### src/rtl/divider_ctrl_if.sv
// divider_ctrl_if: issue handshake and datapath control bundle for the
// Goldschmidt divider sequencer.
// Optional macro DIVIDER_CTRL_STALL_EN adds the stall request line.
interface divider_ctrl_if;
  logic       start;
`ifdef DIVIDER_CTRL_STALL_EN
  logic       stall;
`endif
  logic       busy;
  logic       done;
  logic [3:0] iter;
  logic       kSave;
  logic       nSave;
  logic       dSave;
  logic       kNextSel;
  logic [1:0] muxSelB;

  // Issuing side / environment: requests work, observes controls.
  modport master (
    output start,
`ifdef DIVIDER_CTRL_STALL_EN
    output stall,
`endif
    input  busy, done, iter, kSave, nSave, dSave, kNextSel, muxSelB
  );

  // Sequencer side.
  modport slave (
    input  start,
`ifdef DIVIDER_CTRL_STALL_EN
    input  stall,
`endif
    output busy, done, iter, kSave, nSave, dSave, kNextSel, muxSelB
  );
endinterface

### src/rtl/divider_ctrl.sv
// divider_ctrl: Moore sequencer for the shared-multiplier Goldschmidt
// divider datapath. Each iteration multiplies N then D by the same K,
// followed by one flush cycle into the quotient register and a done pulse.
// Optional macro DIVIDER_CTRL_STALL_EN: stall input freezes the sequence
// and masks the register enables and done.
module divider_ctrl #(
  parameter int unsigned ITERS = 3
) (
  input  logic           clk,
  input  logic           reset,
  divider_ctrl_if.slave  bus
);

  if (ITERS == 0 || ITERS > 15) begin : g_iters_check
    $error("divider_ctrl: ITERS must be in 1..15");
  end

  localparam logic [3:0] LAST_ITER = 4'(ITERS - 1);

  typedef enum logic [2:0] {
    S_IDLE,
    S_MUL_N,
    S_MUL_D,
    S_FLUSH,
    S_DONE
  } state_t;

  state_t     state, state_nxt;
  logic [3:0] iter_q, iter_nxt;
  logic       hold;

`ifdef DIVIDER_CTRL_STALL_EN
  assign hold = bus.stall;
`else
  assign hold = 1'b0;
`endif

  // State and iteration counter register, cleared asynchronously.
  always_ff @(posedge clk or negedge reset) begin
    if (!reset) begin
      state  <= S_IDLE;
      iter_q <= '0;
    end else begin
      state  <= state_nxt;
      iter_q <= iter_nxt;
    end
  end

  // Next-state sequencing; a stall freezes both state and iteration.
  always_comb begin
    state_nxt = state;
    iter_nxt  = iter_q;
    if (!hold) begin
      unique case (state)
        S_IDLE: begin
          if (bus.start) begin
            state_nxt = S_MUL_N;
            iter_nxt  = '0;
          end
        end
        S_MUL_N: state_nxt = S_MUL_D;
        S_MUL_D: begin
          if (iter_q < LAST_ITER) begin
            state_nxt = S_MUL_N;
            iter_nxt  = iter_q + 4'd1;
          end else begin
            state_nxt = S_FLUSH;
            iter_nxt  = '0;
          end
        end
        S_FLUSH: state_nxt = S_DONE;
        S_DONE:  state_nxt = S_IDLE;
        default: begin
          state_nxt = S_IDLE;
          iter_nxt  = '0;
        end
      endcase
    end
  end

  // Moore output decode; stall masks only the enables and done, so the
  // multiplier operand selection stays stable through a stall.
  always_comb begin
    bus.busy     = (state != S_IDLE);
    bus.done     = 1'b0;
    bus.iter     = iter_q;
    bus.kSave    = 1'b0;
    bus.nSave    = 1'b0;
    bus.dSave    = 1'b0;
    bus.kNextSel = 1'b0;
    bus.muxSelB  = 2'b00;
    unique case (state)
      S_IDLE: ;
      S_MUL_N: begin
        bus.nSave = 1'b1;
        if (iter_q == '0) begin
          bus.kNextSel = 1'b1;
          bus.muxSelB  = 2'b00;
        end else begin
          bus.muxSelB  = 2'b10;
        end
      end
      S_MUL_D: begin
        bus.dSave = 1'b1;
        bus.kSave = 1'b1;
        if (iter_q == '0) begin
          bus.kNextSel = 1'b1;
          bus.muxSelB  = 2'b01;
        end else begin
          bus.muxSelB  = 2'b11;
        end
      end
      S_FLUSH: begin
        bus.nSave   = 1'b1;
        bus.muxSelB = 2'b10;
      end
      S_DONE: bus.done = 1'b1;
      default: ;
    endcase
    if (hold) begin
      bus.kSave = 1'b0;
      bus.nSave = 1'b0;
      bus.dSave = 1'b0;
      bus.done  = 1'b0;
    end
  end

endmodule

### src/flat_wrapper.sv
// flat-port wrapper written by rule: the top's interface ports become plain ports
module divider_ctrl_flat 
#(
  parameter int unsigned ITERS = 3
)
  (clk, reset, bus_start, bus_busy, bus_done, bus_iter, bus_kSave, bus_nSave, bus_dSave, bus_kNextSel, bus_muxSelB);
  divider_ctrl_if bus_i ();
  input  logic clk;
  input  logic reset;
  input wire logic [$bits(bus_i.start)-1:0] bus_start;
  output wire logic [$bits(bus_i.busy)-1:0] bus_busy;
  output wire logic [$bits(bus_i.done)-1:0] bus_done;
  output wire logic [$bits(bus_i.iter)-1:0] bus_iter;
  output wire logic [$bits(bus_i.kSave)-1:0] bus_kSave;
  output wire logic [$bits(bus_i.nSave)-1:0] bus_nSave;
  output wire logic [$bits(bus_i.dSave)-1:0] bus_dSave;
  output wire logic [$bits(bus_i.kNextSel)-1:0] bus_kNextSel;
  output wire logic [$bits(bus_i.muxSelB)-1:0] bus_muxSelB;
  assign bus_i.start = bus_start;
  assign bus_busy = bus_i.busy;
  assign bus_done = bus_i.done;
  assign bus_iter = bus_i.iter;
  assign bus_kSave = bus_i.kSave;
  assign bus_nSave = bus_i.nSave;
  assign bus_dSave = bus_i.dSave;
  assign bus_kNextSel = bus_i.kNextSel;
  assign bus_muxSelB = bus_i.muxSelB;
  divider_ctrl #(.ITERS(ITERS)) u_core (.clk(clk), .reset(reset), .bus(bus_i));
endmodule
### config.mk
export PLATFORM = ihp-sg13g2
export DESIGN_NAME = divider_ctrl_flat
export DESIGN_NICKNAME = d
export VERILOG_FILES = /design/src/rtl/divider_ctrl_if.sv /design/src/rtl/divider_ctrl.sv /design/src/flat_wrapper.sv
export SDC_FILE = /design/constraint.sdc
export NUM_CORES = 1
export LEC_CHECK = 0
export BUFFER_PORTS_ARGS = -buffer_cell sg13g2_buf_2
export CAP_MARGIN = 25
export CORE_AREA = 20 20 83 86
export DETAILED_ROUTE_END_ITERATION = 8
export DIE_AREA = 0 0 103 106
export PLACE_DENSITY_LB_ADDON = 0.25
export SETUP_SLACK_MARGIN = 0.5
export SLEW_MARGIN = 20
export SYNTH_ARGS = -nofsm -noshare
export SYNTH_HDL_FRONTEND = slang
export SYNTH_SLANG_ARGS = --single-unit
### constraint.sdc
create_clock -name clk -period 0.82 [get_ports clk]
set_input_delay 0.082 -clock clk [delete_from_list [all_inputs] [get_ports clk]]
set_output_delay 0.082 -clock clk [all_outputs]
set_load 0.03 [all_outputs]
### ihp-sg13g2_excerpts/config.mk
# From ihp-sg13g2/config.mk (excerpt)
# A value set with ?= is a default, which the design's own settings replace.
export DONT_USE_CELLS += \
sg13g2_lgcp_1 \
sg13g2_sighold \
sg13g2_slgcp_1 \
sg13g2_dfrbp_2
export IO_PLACER_V ?= Metal2
export IO_PLACER_H ?= Metal3
export CORE_MARGIN ?= 17.5
export PLACE_DENSITY ?= 0.65
export MIN_ROUTING_LAYER    ?= Metal2
export MAX_ROUTING_LAYER    ?= Metal5
### ihp-sg13g2_excerpts/tech.lef
# From ihp-sg13g2/lef/sg13g2_tech.lef (excerpt)
LAYER Metal1
  TYPE ROUTING ;
  DIRECTION HORIZONTAL ;
  PITCH 0.42 ;
  WIDTH 0.16 ;
END Metal1
LAYER Metal2
  TYPE ROUTING ;
  DIRECTION VERTICAL ;
  PITCH 0.48 ;
  WIDTH 0.20 ;
END Metal2
LAYER Metal3
  TYPE ROUTING ;
  DIRECTION HORIZONTAL ;
  PITCH 0.42 ;
  WIDTH 0.20 ;
END Metal3
LAYER Metal4
  TYPE ROUTING ;
  DIRECTION VERTICAL ;
  PITCH 0.48 ;
  WIDTH 0.20 ;
END Metal4
LAYER Metal5
  TYPE ROUTING ;
  DIRECTION HORIZONTAL ;
  PITCH 0.42 ;
  WIDTH 0.20 ;
END Metal5
# From ihp-sg13g2/lef/sg13g2_stdcell.lef (excerpt)
SITE CoreSite
  CLASS CORE ;
  SIZE 0.48 BY 3.78 ;
END CoreSite
### ihp-sg13g2_excerpts/setRC.tcl
# From ihp-sg13g2/setRC.tcl (excerpt)
# kohm/um and pF/um, for estimates until the routed wires are extracted.
set_layer_rc -layer Metal2 -resistance 2.53519E-03 -capacitance 1.69121E-04
set_layer_rc -layer Metal3 -resistance 1.54329E-03 -capacitance 1.82832E-04
set_layer_rc -layer Metal4 -resistance 6.31424E-04 -capacitance 1.66454E-04
set_layer_rc -layer Metal5 -resistance 6.84051E-04 -capacitance 8.57431E-05
set_wire_rc -signal -resistance 2.07259E-03 -capacitance 1.73072E-04
set_wire_rc -clock -resistance 2.48603E-03 -capacitance 1.44812E-04
### ihp-sg13g2_excerpts/cells.lib
/* An excerpt, not the whole library; the values are those that the flow read. It holds, for a
   selection of cell families, the type with the most total area after synthesis (run 1). Some cells
   of the worst setup path after layout (run 1) are included. Delay tables are given for some arcs
   of that path. Everything else is left out. */
/* ihp-sg13g2/lib/sg13g2_stdcell_typ_1p20V_25C.lib */
library (sg13g2_stdcell_typ_1p20V_25C) {
  delay_model : table_lookup;
  capacitive_load_unit (1,pf);
  leakage_power_unit : "1pW";
  time_unit : "1ns";
  voltage_unit : "1V";
  input_threshold_pct_fall : 50;
  input_threshold_pct_rise : 50;
  nom_temperature : 25;
  nom_voltage : 1.2;
  output_threshold_pct_fall : 50;
  output_threshold_pct_rise : 50;
  slew_lower_threshold_pct_fall : 20;
  slew_lower_threshold_pct_rise : 20;
  slew_upper_threshold_pct_fall : 80;
  slew_upper_threshold_pct_rise : 80;
  operating_conditions (sg13g2_stdcell_typ_1p20V_25C) {
    process : 1;
    temperature : 25;
    voltage : 1.2;
  }
  lu_table_template (TIMING_DELAY_7x7ds1) {
    variable_1 : input_net_transition;
    variable_2 : total_output_net_capacitance;
  }
  cell (sg13g2_and2_1) {
    area : 9.072;
    cell_leakage_power : 137.61;
    pin (X) {
      direction : "output";
      function : "(A*B)";
      max_capacitance : 0.3;
    }
    pin (A) {
      direction : "input";
      capacitance : 0.00254256;
    }
    pin (B) {
      direction : "input";
      capacitance : 0.00253612;
    }
  }
  cell (sg13g2_buf_1) {
    area : 7.2576;
    cell_leakage_power : 110.317;
    pin (X) {
      direction : "output";
      function : "A";
      max_capacitance : 0.3;
    }
    pin (A) {
      direction : "input";
      capacitance : 0.00226339;
    }
  }
  cell (sg13g2_buf_8) {
    area : 23.5872;
    pin (X) {
      direction : "output";
      function : "A";
      max_capacitance : 2.4;
      timing () {
        related_pin : "A";
        timing_sense : positive_unate;
        timing_type : combinational;
        cell_rise (TIMING_DELAY_7x7ds1) {
          index_1 ("0.0186, 0.0966, 0.174, 0.3294, 0.6408, 1.263, 2.5074");
          index_2 ("0.001, 0.1872, 0.312, 0.5184, 0.864, 1.44, 2.4");
          values ( \
            "0.0558704, 0.128711, 0.172578, 0.244419, 0.365035, 0.565099, 0.898737", \
            "0.0936785, 0.167695, 0.211413, 0.283443, 0.403843, 0.604508, 0.938082", \
            "0.118276, 0.194256, 0.23788, 0.309986, 0.430223, 0.630608, 0.964049", \
            "0.153844, 0.234287, 0.277558, 0.348997, 0.468887, 0.668695, 1.00243", \
            "0.202884, 0.292883, 0.335451, 0.406911, 0.526009, 0.725633, 1.05896", \
            "0.269509, 0.377137, 0.419155, 0.489546, 0.608051, 0.806617, 1.13888", \
            "0.359444, 0.487487, 0.536873, 0.606497, 0.725066, 0.923544, 1.25452" \
          );
        }
      }
    }
    pin (A) {
      direction : "input";
      capacitance : 0.00856578;
    }
  }
  cell (sg13g2_dfrbpq_1) {
    area : 48.9888;
    cell_leakage_power : 510.516;
    pin (Q) {
      direction : "output";
      function : "IQ";
      max_capacitance : 0.3;
    }
    pin (CLK) {
      direction : "input";
      capacitance : 0.00276968;
    }
    pin (D) {
      direction : "input";
      capacitance : 0.00141962;
    }
    pin (RESET_B) {
      direction : "input";
      capacitance : 0.00508666;
    }
    ff (IQ,IQN) {
      clear : "RESET_B'";
      clocked_on : "CLK";
      next_state : "D";
    }
  }
  cell (sg13g2_mux2_2) {
    area : 19.9584;
    cell_leakage_power : 309.292;
    pin (X) {
      direction : "output";
      function : "(!S*A0)+(S*A1)";
      max_capacitance : 0.6;
    }
    pin (A0) {
      direction : "input";
      capacitance : 0.00277208;
    }
    pin (A1) {
      direction : "input";
      capacitance : 0.00287527;
    }
    pin (S) {
      direction : "input";
      capacitance : 0.00504218;
    }
  }
  cell (sg13g2_nor2_2) {
    area : 10.8864;
    pin (Y) {
      direction : "output";
      function : "!(A+B)";
      max_capacitance : 0.3;
      timing () {
        related_pin : "A";
        timing_sense : negative_unate;
        timing_type : combinational;
        cell_rise (TIMING_DELAY_7x7ds1) {
          index_1 ("0.0186, 0.0966, 0.174, 0.3294, 0.6408, 1.263, 2.5074");
          index_2 ("0.001, 0.0234, 0.039, 0.0648, 0.108, 0.18, 0.3");
          values ( \
            "0.0393946, 0.106203, 0.15156, 0.226241, 0.351065, 0.55913, 0.905332", \
            "0.0627281, 0.136898, 0.183051, 0.258155, 0.383367, 0.591488, 0.938075", \
            "0.0745904, 0.16073, 0.209575, 0.286174, 0.411712, 0.620061, 0.966714", \
            "0.0886413, 0.198483, 0.254663, 0.338018, 0.468399, 0.678387, 1.02547", \
            "0.103554, 0.253653, 0.325128, 0.424193, 0.570256, 0.792368, 1.14477", \
            "0.12346, 0.326083, 0.422011, 0.551189, 0.728166, 0.984079, 1.36435", \
            "0.151259, 0.4223, 0.551574, 0.725507, 0.961217, 1.27751, 1.72753" \
          );
        }
      }
    }
    pin (A) {
      direction : "input";
      capacitance : 0.00580332;
    }
    pin (B) {
      direction : "input";
      capacitance : 0.00560432;
    }
  }
}
# ---- Yosys cells after proc, flatten, opt, wreduce, memory -nomap -nowiden
# Cells that the tools add are included.
dict set report word_totals {
  regBits 7
  latch_bits 0
  ram_bits 0
  mem_bits_ro 0
  in_bits 3
  output_inout_bits 12
  elab_cells 31
  memories 0
}
dict set report classes {
  n_addsub 1
  mul 0
  div 0
  n_lt_le_gt_ge 1
  n_eq_ne 5
  n_shift 0
  n_mux 14
  bitwise 1
  n_reduce_logical 7
}
# op count
set op_table {}
lappend op_table {{3-bit case mux with 4 select lines} 1}
lappend op_table {{4-bit case mux with 3 select lines} 1}
lappend op_table {{4-bit two-way mux} 2}
lappend op_table {{3-bit by 2-bit equality test with 1-bit output (second input constant)} 2}
lappend op_table {{2-bit two-way mux} 3}
lappend op_table {{2-bit case mux with 3 select lines} 1}
lappend op_table {{1-bit two-way mux} 5}
lappend op_table {{4-bit by 1-bit adder with 4-bit output (second input constant)} 1}
lappend op_table {{4-bit logical NOT} 1}
lappend op_table {{4-bit by 2-bit < comparator with 1-bit output (second input constant)} 1}
lappend op_table {{2-bit OR reduction} 2}
lappend op_table {{3-bit by 1-bit equality test with 1-bit output (second input constant)} 1}
lappend op_table {{3-bit equality test (second input constant)} 1}
lappend op_table {{3-bit logical NOT} 1}
lappend op_table {{3-bit two-way mux} 1}
lappend op_table {{3-bit nonzero test} 1}
lappend op_table {{3-bit OR reduction} 1}
lappend op_table {{2-bit != test (second input constant)} 1}
lappend op_table {{2-bit AND reduction} 1}
lappend op_table {{1-bit NOT} 1}

# ---- Longest topological paths before layout
# Gate-level depths: netlist (run 1).
dict set report depth {
  depth_word 4
  depth_mapped 4
  depth_no_buf 3
}

# ---- Worst setup path after synthesis (run 1)
# Ideal clock, no wire load.
dict set report synth_timing {
  kind {reg2out}
  from {register u_core.state[1]}
  to {output bus_kNextSel}
  arrival_ps 761
  required_ps 738
  setup_slack_ps -23
  path_stages_with_launch 4
  cell_sequence {dfrbpq_1 -> buf_8 -> xnor2_1 -> nor4_1}
}
dict set report synth_between {
  elab_chain_len 3
  word_cells_on_any_way 4
}
# element line
set synth_rtl {}
lappend synth_rtl {{start: declaration} divider_ctrl.sv:28} ;# state_t state, state_nxt;
lappend synth_rtl {{start signal: assignment} divider_ctrl.sv:44} ;# state <= state_nxt;
lappend synth_rtl {{3-bit by 1-bit equality test with 1-bit output or 3-bit by 2-bit equality test with 1-bit output (tied branches)} divider_ctrl.sv:92} ;# unique case (state)
lappend synth_rtl {{2-bit OR reduction (no line) *} -}
lappend synth_rtl {{1-bit two-way mux *} -}
lappend synth_rtl {{end: declaration} flat_wrapper.sv:17} ;# output wire logic [$bits(bus_i.kNextSel)-1:0] bus_kNextSel;
# Every way passes the cells marked *; elsewhere a longest branch is shown, timed or not.

# ---- Worst setup path after layout (run 1)
dict set report layout_timing {
  from {register u_core.state[0]}
  to {output bus_done}
}
dict set report layout_between {
  elab_chain_len 2
}
# element line
set layout_rtl {}
lappend layout_rtl {{3-bit equality test} divider_ctrl.sv:92}
lappend layout_rtl {{1-bit two-way mux} divider_ctrl.sv:92}
lappend layout_rtl {{end: declaration} flat_wrapper.sv:12} ;# output wire logic [$bits(bus_i.done)-1:0] bus_done;
# No other way between the ends.

# ---- Cells and area after synthesis (run 1), for the excerpt's cell types
# lib_cell count total_area_um2
set synth_cell_usage {}
lappend synth_cell_usage {dfrbpq_1 5 244.9}
lappend synth_cell_usage {buf_1 4 29.0}
lappend synth_cell_usage {and2_1 3 27.2}
lappend synth_cell_usage {buf_8 1 23.6}
lappend synth_cell_usage {mux2_2 1 20.0}
lappend synth_cell_usage {nor2_2 1 10.9}
lappend synth_cell_usage {{other types (16)} 20 195.9}
lappend synth_cell_usage {{all cells} 35 551.5}

# ---- Slew, load and delay along the final worst setup path (run 1)
# With extracted wires. A load is pins plus wire; the timer also models wire resistance, so a delay can differ from the table's value at that load.
dict set report layout_launch {
  kind {reg2out}
  launch_clk_at_ns 0.1408
}
# lib_cell pins edge_in_out wire_delay_in_ns input_transition_ns fanout load_cap_pF cell_delay_ns
set layout_path_arcs {}
lappend layout_path_arcs {dfrbpq_2 {CLK -> Q} {rise -> fall} 0.0000 0.0383 5 0.0226 0.2054}
lappend layout_path_arcs {or2_2 {A -> X} {fall -> fall} 0.0003 0.0471 3 0.0109 0.1487}
lappend layout_path_arcs {buf_2 {A -> X} {fall -> fall} 0.0001 0.0437 1 0.0099 0.0847}
lappend layout_path_arcs {nor2_2 {A -> Y} {fall -> rise} 0.0001 0.0284 1 0.0131 0.0788}
lappend layout_path_arcs {buf_8 {A -> X} {rise -> rise} 0.0002 0.0715 1 0.0348 0.0947}
dict set report layout_capture {
  arrival_ns 0.7544
  required_ns 0.7380
  setup_slack_ns -0.0164
}

==> results of run 1 <==
==> logic make-up (layout without fill, tap and decap cells) <==
family                 count (synthesis)  after routing
flip-flops                             5              5
AO/OA/AOI/OAI                          5              5
other                                  1              2
buffers and inverters                  6             34
multiplexers                           1              1
XOR/XNOR                               1              1
AND/OR/NAND/NOR                       16             16
==> state kept, by name, indices dropped and copies added (netlist names) <==
name             flops
u_core.state         3
u_core.bus.iter      2
==> through the flow <==
step | utilization | cell area [µm²] | setup WS, ns
2_1_floorplan | - | 624 | 0.141
3_3_place_gp | 0.177 | 670 | 0.0963
3_5_place_dp | 0.177 | 670 | 0.0710
4_1_cts | 0.241 | 909 | 0.00584
5_1_grt | 0.262 | 987 | -0.0725
6_report | 0.262 | 987 | -0.0164
==> worst paths after layout <==
kind                            slack (ns)  depth (start not counted)            endpoint          startpoint
worst max-delay path                 -0.02                          4            bus_done     u_core.state[0]
min in group clk                      0.21                          3     u_core.state[0]           bus_start
worst min-delay path                  0.16                          1     u_core.state[0]               reset
worst min register to register        0.38                          2     u_core.state[1]  u_core.bus.iter[1]
max in group asynchronous             0.64                          1     u_core.state[2]               reset
worst max register to register           0                          5  u_core.bus.iter[1]     u_core.state[0]
==> synthesized netlist by cell type, drive strengths merged (2+ instances only) <==
| library cell | n | area [µm²] |
|---|---|---|
| buf | 5 | 52.6 |
| dfrbpq | 5 | 245 |
| and2 | 3 | 27.2 |
| nor2 | 3 | 25.4 |
| a21oi | 2 | 18.1 |
| and3 | 2 | 25.4 |
| nand2b | 2 | 18.1 |
| or2 | 2 | 20.0 |
==> area by class of cell <==
cell class              instances  area share
repair buffers                 29       0.414
multi-input cells              23       0.276
flip-flops and latches          5       0.257
clock buffers                   3      0.0276
tie cells                       2      0.0147
clock inverters                 1     0.00551
inverters                       1     0.00551
==> power groups by stage <==
stage	clock (µW)	combinational (µW)	sequential, µW
2_1_floorplan	0	617	596
3_3_place_gp	0	799	590
3_5_place_dp	0	791	589
4_1_cts	141	1150	577
5_1_grt	163	1380	580
6_report	138	1300	570
==> metal layers <==
layer | up-vias | wire length, µm | global-route usage
Metal3 | 3 | 665 | 0.0323
Metal1 | 170 | - | -
Metal2 | 156 | 839 | 0.0501
Metal5 | - | 0 | 0
Metal4 | 0 | 9 | 0
==> repair_timing <==
action | CTS | global route
setup buffers | 9 | 5
setup endpoints to repair | 15 | 15
hold endpoints to repair | 0 | 0
gates resized for setup | 21 | 6
pin swaps | 3 | 5
==> flow_metrics.tcl, run 1 <==
set metrics [dict create \
    initial_core_util 0.146 \
    p_leak_uw 0.182 \
    hold_class "in -> async" \
    synth-main-ff-cell "dfrbpq_1" \
    path_class "reg -> out" \
    min_period_over_period 1.02 \
    grt_antenna_before_repair 0 \
    relSlewSlack 0.956 \
    clock-sinks 5 \
    yosys.area_share.simple 0.283 \
    die_h_um 106 \
    timing.setup.tns_ns -0.0363 \
    p_per_area_nw_per_um2 2030 \
    taps 0 \
    max_freq_mhz 1200 \
    drtIter0Drc 6 \
    synth_compound_gate_area_share 0.0920 \
    first_pass_iters 3 \
    place_congestion 0.467 \
    grt_pass1_vias 325 \
    synth_comb_area_leader "simple AND/OR/NAND/NOR gates" \
    ys_seq_area_frac 0.444 \
    ant_nets 0 \
    cell_internal_pwr_uw 1290 \
    critical_path_required_ns 0.74 \
    pwr-share-comb 0.648 \
    cp_slowest_stage_delay_ns 0.21 \
    synth-xor-area-share 0.0263 \
    hold_viol 0 \
    dp.cells 46 \
    wl_per_cell_um 23.7 \
    power.switching_uw 721 \
    outcome "finished with violations" \
    fin_ws_ns -0.0164 \
    avgSynthCellArea_um2 15.8 \
    fill_cells 272 \
    critPathTopFamily "simple AND/OR/NAND/NOR gates" \
    path_cells "or2_2 > buf_2 > nor2_2 > buf_8" \
    crit_path_end_kind "primary output" \
    cts_tree "built" \
    num_antenna_cells 0 \
    grt_pass1_wl_um 2230 \
    fin_skew_ns 0.00160 \
    seqPwrFrac 0.284 \
    cts_buffers 3 \
    via_count 329 \
    layout_commonest_cell "buf_2" \
    drv_fanout 0 \
    cts_max_path_buffers 2 \
    seq_area_um2 254 \
    wirelength_um 1510 \
    p_total_uw 2010 \
    slew_viol_final 0 \
    synth_mux_area_frac 0.0362 \
    whs_ns 0.157 \
    grtUsageTotal 0.0199 \
    yosysWarnings 1 \
    swShare 0.359 \
    cts_root_buffer "buf_2" \
    clk_latency_ns 0.14 \
    clockPowerShare 0.069 \
    synth.lib_cells_used.distinct 22 \
    num_rows 16 \
    synthesis.area_um2 552 \
    violations "negative setup slack" \
    period_needed_ns 0.836 \
    worstMarginPinSlew_ns 0.111 \
    cp.buffers_inverters 2 \
    finalSetupViolations 3 \
    worstPathMaxFanout 5 \
    cp_slowest_cell "dfrbpq_2" \
    worstSetupStartpointType "flip-flop" \
    synthCells 35 \
    hold_buffers 0 \
    cts.htree.levels 1 \
    die_w_um 103 \
    rsz0062_at_grt "true" \
    finalNetCount 68 \
    mostFrequentLayoutCells "11 x buf_2, 10 x buf_1, 8 x buf_8" \
    clk_pin_slew_ns 0.04 \
    cap_violations 0 \
    grt_max_degree 7 \
    final_layout_size_suffix_gt1_frac 0.563 \
    multi_input_area_um2 272 \
    ir_drop_mv 6.39 \
    final_cells 64 \
    portBuffers 12 \
    core_um2 3770 \
    die_area_um2 10900 \
    ios 15 \
    via_per_inst 5.14 \
    syn2layout_area_growth_pct 78.9 \
    gr-total-overflow 0 \
    critical_path_arrival_ns 0.75 \
    ys_ff_latch 5 \
    dp_hpwl_um 1020 \
    drcViolationCount 0 \
]
Note: power is estimated with default switching activity, not from simulation.
==> run 2, diff against run 1 <==
- BUFFER_PORTS_ARGS: -buffer_cell sg13g2_buf_2 -> default
- DONT_BUFFER_PORTS: default -> 1
==> run 2 against run 1 <==
Compared with the run above:
- the run now ends clean
- sequential power rose by 8.8%
- die area did not move
- first-iteration DRC count rose by 130%
- total power fell by 22%
- worst setup slack improved by 0.035 ns
- wire length fell by 17%
- core utilization fell by 7.7 points
- clock skew rose by 0.0021 ns
- sequential share of layout area rose by 11 points
- final area fell by 30%
- worst hold slack got worse by 0.13 ns
==> flow_metrics.tcl, run 2 (synthesized netlist as in run 1, its figures left out) <==
set metrics [dict create \
    outcome "complete, no violations" \
    worstMarginPinSlew_ns 0.199 \
    first_pass_iters 4 \
    min_period_over_period 0.978 \
    die_w_um 103 \
    cts_buffers 3 \
    dp_hpwl_um 947 \
    hold_class "in -> async" \
    num_antenna_cells 0 \
    drcViolationCount 0 \
    drtIter0Drc 14 \
    worstPathMaxFanout 5 \
    pre_cts_ws_ns 0.0691 \
    ant_nets 0 \
    clock-sinks 5 \
    finalSetupViolations 0 \
    ios 15 \
    grt_max_degree 7 \
    gr-total-overflow 0 \
    grt_antenna_before_repair 0 \
    p_leak_uw 0.194 \
    hold_viol 0 \
    fin_area_um2 695 \
    final_layout_size_suffix_gt1_frac 0.511 \
    clk_pin_slew_ns 0.04 \
    drv_fanout 0 \
    critical_path_arrival_ns 0.72 \
    fin_skew_ns 0.00373 \
    max_freq_mhz 1250 \
    cts_tree "built" \
    path_class "reg -> out" \
    p_per_area_nw_per_um2 2270 \
    slew_viol_final 0 \
    core_um2 3770 \
    relSlewSlack 0.921 \
    num_rows 16 \
    p_total_uw 1580 \
    die_h_um 106 \
    fin_ws_ns 0.0181 \
    wl_per_cell_um 27.8 \
    largest_reg_flops 3 \
    syn2layout_area_growth_pct 26.0 \
    cap_violations 0 \
    initial_core_util 0.146 \
    period_needed_ns 0.802 \
    portBuffers 0 \
    final_util 0.184 \
    critical_path_required_ns 0.74 \
    finalNetCount 49 \
    rsz0062_at_grt "true" \
    grtUsageTotal 0.0174 \
    largest-register "u_core.state" \
    grt_pass1_vias 270 \
    via_per_inst 5.56 \
    wirelength_um 1250 \
    mostFrequentLayoutCells "6 x buf_2, 5 x buf_1, 5 x dfrbpq_2" \
    cts_root_buffer "buf_2" \
    ir_drop_mv 5.89 \
    layout_commonest_cell "buf_2" \
    worstSetupStartpointType "flip-flop" \
    via_count 250 \
    cts.htree.levels 1 \
    fill_cells 282 \
    cts_max_path_buffers 2 \
    crit_path_end_kind "primary output" \
    grt_pass1_wl_um 1940 \
    taps 0 \
    die_area_um2 10900 \
    placed_area_um2 584 \
    clk_latency_ns 0.14 \
    place_congestion 0.468 \
]
## run 2: cell types whose count changed in the layout (fill, tap and decap cells not counted), sizes merged
cell  delta
buf     -19
## run 2: metrics by stage
stage | setup TNS [ns] | instances | hold slack, ns
floorplan | 0 | 36 | 0.179
global route | -0.182 | 45 | 0.0161
finish | 0 | 45 | 0.0302
CTS | 0 | 44 | 0.0271
global placement | 0 | 35 | 0.182
detailed placement | 0 | 35 | 0.182
## run 2: power breakdown
part | internal [µW] | switching [µW]
logic | 386 | 430
registers | 485 | 134
clock network | 75.4 | 65.1
total | 947 | 629
## run 2: path summary, 6_finish.rpt
| check | from | slack [ns] | cells after the start | endpoint |
|---|---|---|---|---|
| max | u_core.state[0] | 0.02 | 3 | bus_muxSelB[1] |
| min | reset | 0.03 | 0 | u_core.state[0] |
| max reg2reg | u_core.state[0] | 0.03 | 4 | u_core.bus.iter[1] |
| min reg2reg | u_core.state[1] | 0.39 | 2 | u_core.state[2] |
| max in group asynchronous | reset | 0.77 | 0 | u_core.state[2] |
| min in group clk | bus_start | 0.14 | 2 | u_core.state[0] |
## run 2: cell type report
class | instances | area (µm²) | area share
clock inverter | 1 | 5.44 | 0.00783
clock buffer | 3 | 27.2 | 0.0392
multi-input combinational | 23 | 278 | 0.399
tie | 2 | 14.5 | 0.0209
inverter | 1 | 5.44 | 0.00783
timing repair buffer | 10 | 111 | 0.159
sequential | 5 | 254 | 0.366
## run 2: critical path, stage by stage, from the launching register on
cell and delay [ns]:
dfrbpq_2 0.21, or2_2 0.16, o21ai_1 0.06, a21oi_2 0.15
## run 2: what timing repair did
| item | in CTS | in global routing |
|---|---|---|
| setup buffers | 5 | 1 |
| pin swaps | 4 | 2 |
| gates resized for setup | 6 | 3 |
| hold buffers | 0 | 0 |
| gates cloned | 0 | 0 |
| endpoints found under the setup margin | 15 | 15 |
## run 2: metal layers
layer | track usage | vias up | wire, µm
Metal5 | 0 | - | 0
Metal4 | 0 | 0 | 0
Metal3 | 0.0329 | 0 | 652
Metal2 | 0.0372 | 118 | 599
Metal1 | - | 132 | -
==> run 3, diff against run 2 <==
--- a/constraint.sdc
+++ b/constraint.sdc
@@ -3,2 +3,2 @@
 set_output_delay 0.082 -clock clk [all_outputs]
-set_load 0.03 [all_outputs]
+set_load 0.1 [all_outputs]
==> run 3 against run 2 <==
Compared with the run above:
- the flow now finishes with violations (negative setup slack)
- worst setup slack got worse by 0.055 ns
- final area rose by 55%
- clock-buffer cell count did not move
- maximum frequency fell by 6.4%
- sequential power fell by 9.8%
- non-clock buffer count rose by 20
- critical path depth rose by 2
- register-to-register slack got worse by 0.07 ns
- cell count rose by 44%
- first-iteration DRC count rose by 120%
- critical endpoint is now u_core.bus.iter[0]
- largest cell class is now buffers
- highest routed layer is now Metal4
==> flow_metrics.tcl, run 3 (synthesized netlist as in run 1, its figures left out) <==
set metrics [dict create \
    outcome "finished with violations" \
    violations "negative setup slack" \
    cts_max_path_buffers 2 \
    p_per_area_nw_per_um2 2660 \
    die_area_um2 10900 \
    grt_antenna_before_repair 0 \
    path_class "reg -> reg" \
    largest_reg_flops 3 \
    metal3_usage 0.0388 \
    grtUsageTotal 0.0199 \
    via_count 313 \
    gr-total-overflow 0 \
    p_leak_uw 0.181 \
    grtUsagemetal4 0 \
    cts_buffers 3 \
    seqPwrFrac 0.195 \
    critPathTopFamily "compound AO/OA/AOI/OAI gates" \
    portBuffers 0 \
    endpoint "u_core.bus.iter[0]" \
    drcViolationCount 0 \
    via_per_inst 4.82 \
    clk_pin_slew_ns 0.04 \
    crit_path_end_kind "flip-flop" \
    metal4_length_um 23 \
    place_congestion 0.505 \
    taps 0 \
    finalNetCount 69 \
    hold_buffers 0 \
    hold_class "in -> async" \
    clock-sinks 5 \
    relSlewSlack 0.946 \
    r2r_start "u_core.state[0]" \
    worstMarginPinSlew_ns 0.137 \
    initial_core_util 0.146 \
    cap_violations 0 \
    fin_skew_ns 0.00390 \
    wirelength_um 1550 \
    max_freq_mhz 1170 \
    ios 15 \
    path_cells "or2_2 > buf_1 > buf_2 > a22oi_1 > a21o_1" \
    mostFrequentLayoutCells "13 x buf_1, 9 x buf_8, 6 x buf_2" \
    grt_max_degree 6 \
    finalSetupViolations 6 \
    slew_viol_final 0 \
    min_period_over_period 1.05 \
    ant_nets 0 \
    rsz0062_at_grt "true" \
    route.metal3.wl_um 781 \
    cts_root_buffer "buf_2" \
    drv_fanout 0 \
    num_antenna_cells 0 \
    critical_path_required_ns 0.84 \
    swShare 0.477 \
    layout_commonest_cell "buf_1" \
    period_needed_ns 0.857 \
    gr-usage-metal2 0.0409 \
    wl_per_cell_um 23.9 \
    fill_cells 258 \
    hold_viol 0 \
    worstSetupStartpointType "flip-flop" \
    dp_hpwl_um 946 \
    largest-register "u_core.state" \
    clk_latency_ns 0.14 \
    power.switching_uw 1360 \
    grt_pass1_wl_um 2210 \
    num_rows 16 \
    syn2layout_area_growth_pct 95.1 \
    wl_metal2_um 748 \
    clockPowerShare 0.047 \
    grt_pass1_vias 330 \
    cp.buffers_inverters 2 \
    cp_slowest_stage_delay_ns 0.21 \
    drtIter0Drc 31 \
    cts_tree "built" \
    cp.depth 5 \
    die_w_um 103 \
    fin_ws_ns -0.0370 \
    cell_internal_pwr_uw 1500 \
    first_pass_iters 4 \
    cp-startpoint "u_core.state[0]" \
    reg2reg_slack_ns -0.04 \
    cts.htree.levels 1 \
    worst-r2r-cell-count 5 \
    critical_path_arrival_ns 0.88 \
    cp_slowest_cell "dfrbpq_2" \
    die_h_um 106 \
    pre_cts_ws_ns 0.0590 \
    pwr-share-comb 0.758 \
    core_um2 3770 \
    worstPathMaxFanout 5 \
    gr-max-usage-layer "Metal2" \
    final_layout_size_suffix_gt1_frac 0.523 \
    ir_drop_mv 19.4 \
    p_total_uw 2860 \
    worstReg2RegEnd "u_core.bus.iter[0]" \
]
-- run 3: cell count changes in the layout (fill, tap and decap cells not counted), sizes merged --
cell and change:
buf +20
-- run 3: layout make-up --
class	instances	area [µm²]	area share
Clock buffer	3	27.2	0.0253
Clock inverter	1	5.44	0.00506
Inverter	1	5.44	0.00506
Sequential cell	5	254	0.236
Timing Repair Buffer	30	499	0.464
Tie cell	2	14.5	0.0135
Multi-Input combinational cell	23	270	0.251
-- run 3: timing repair --
item | 4_1_cts | 5_1_grt
setup buffers | 12 | 7
pin swaps | 8 | 5
gates resized for setup | 14 | 5
endpoints found under the setup margin | 15 | 15
-- run 3: power groups by stage --
| stage | clock network, µW | registers [µW] | logic [µW] |
|---|---|---|---|
| floorplan | 0 | 697 | 1200 |
| global placement | 0 | 592 | 1650 |
| detailed placement | 0 | 598 | 1630 |
| CTS | 138 | 566 | 2010 |
| global route | 159 | 568 | 2260 |
| finish | 134 | 559 | 2170 |
-- run 3: worst register-to-register path, delay by kind of cell, from the launching register on --
| kind | cells | stage delay [ns] |
|---|---|---|
| and+or+nand+nor | 1 | 0.15 |
| AOI/OAI and AO/OA | 2 | 0.25 |
| DFF | 1 | 0.21 |
| buffers and inverters | 2 | 0.14 |
-- run 3: layer usage --
metal | share of wire | vias up
Metal5 | 0 | -
Metal4 | 0.015 | 0
Metal3 | 0.50 | 4
Metal2 | 0.48 | 136
Metal1 | - | 173
-- run 3: worst min path at each step --
stage,from,to,slack (ns)
3_3_place_gp,reset,u_core.bus.iter[1],0.18
4_1_cts,reset,u_core.state[2],0.03
5_1_grt,reset,u_core.state[2],0.02
2_1_floorplan,reset,u_core.state[1],0.18
3_5_place_dp,reset,u_core.bus.iter[1],0.18
6_report,reset,u_core.state[2],0.03
-- run 3: per-stage QoR --
stage                     cells  utilization  area, µm²  hold WS (ns)  TNS [ns]
after global routing         65        0.285       1080        0.0175    -0.560
after detailed placement     42        0.199        749         0.182         0
final                        65        0.285       1080        0.0344    -0.120
after CTS                    58        0.261        985        0.0318   -0.0902
after global placement       42        0.199        749         0.182         0
after floorplan              36            -        671         0.179    -0.588
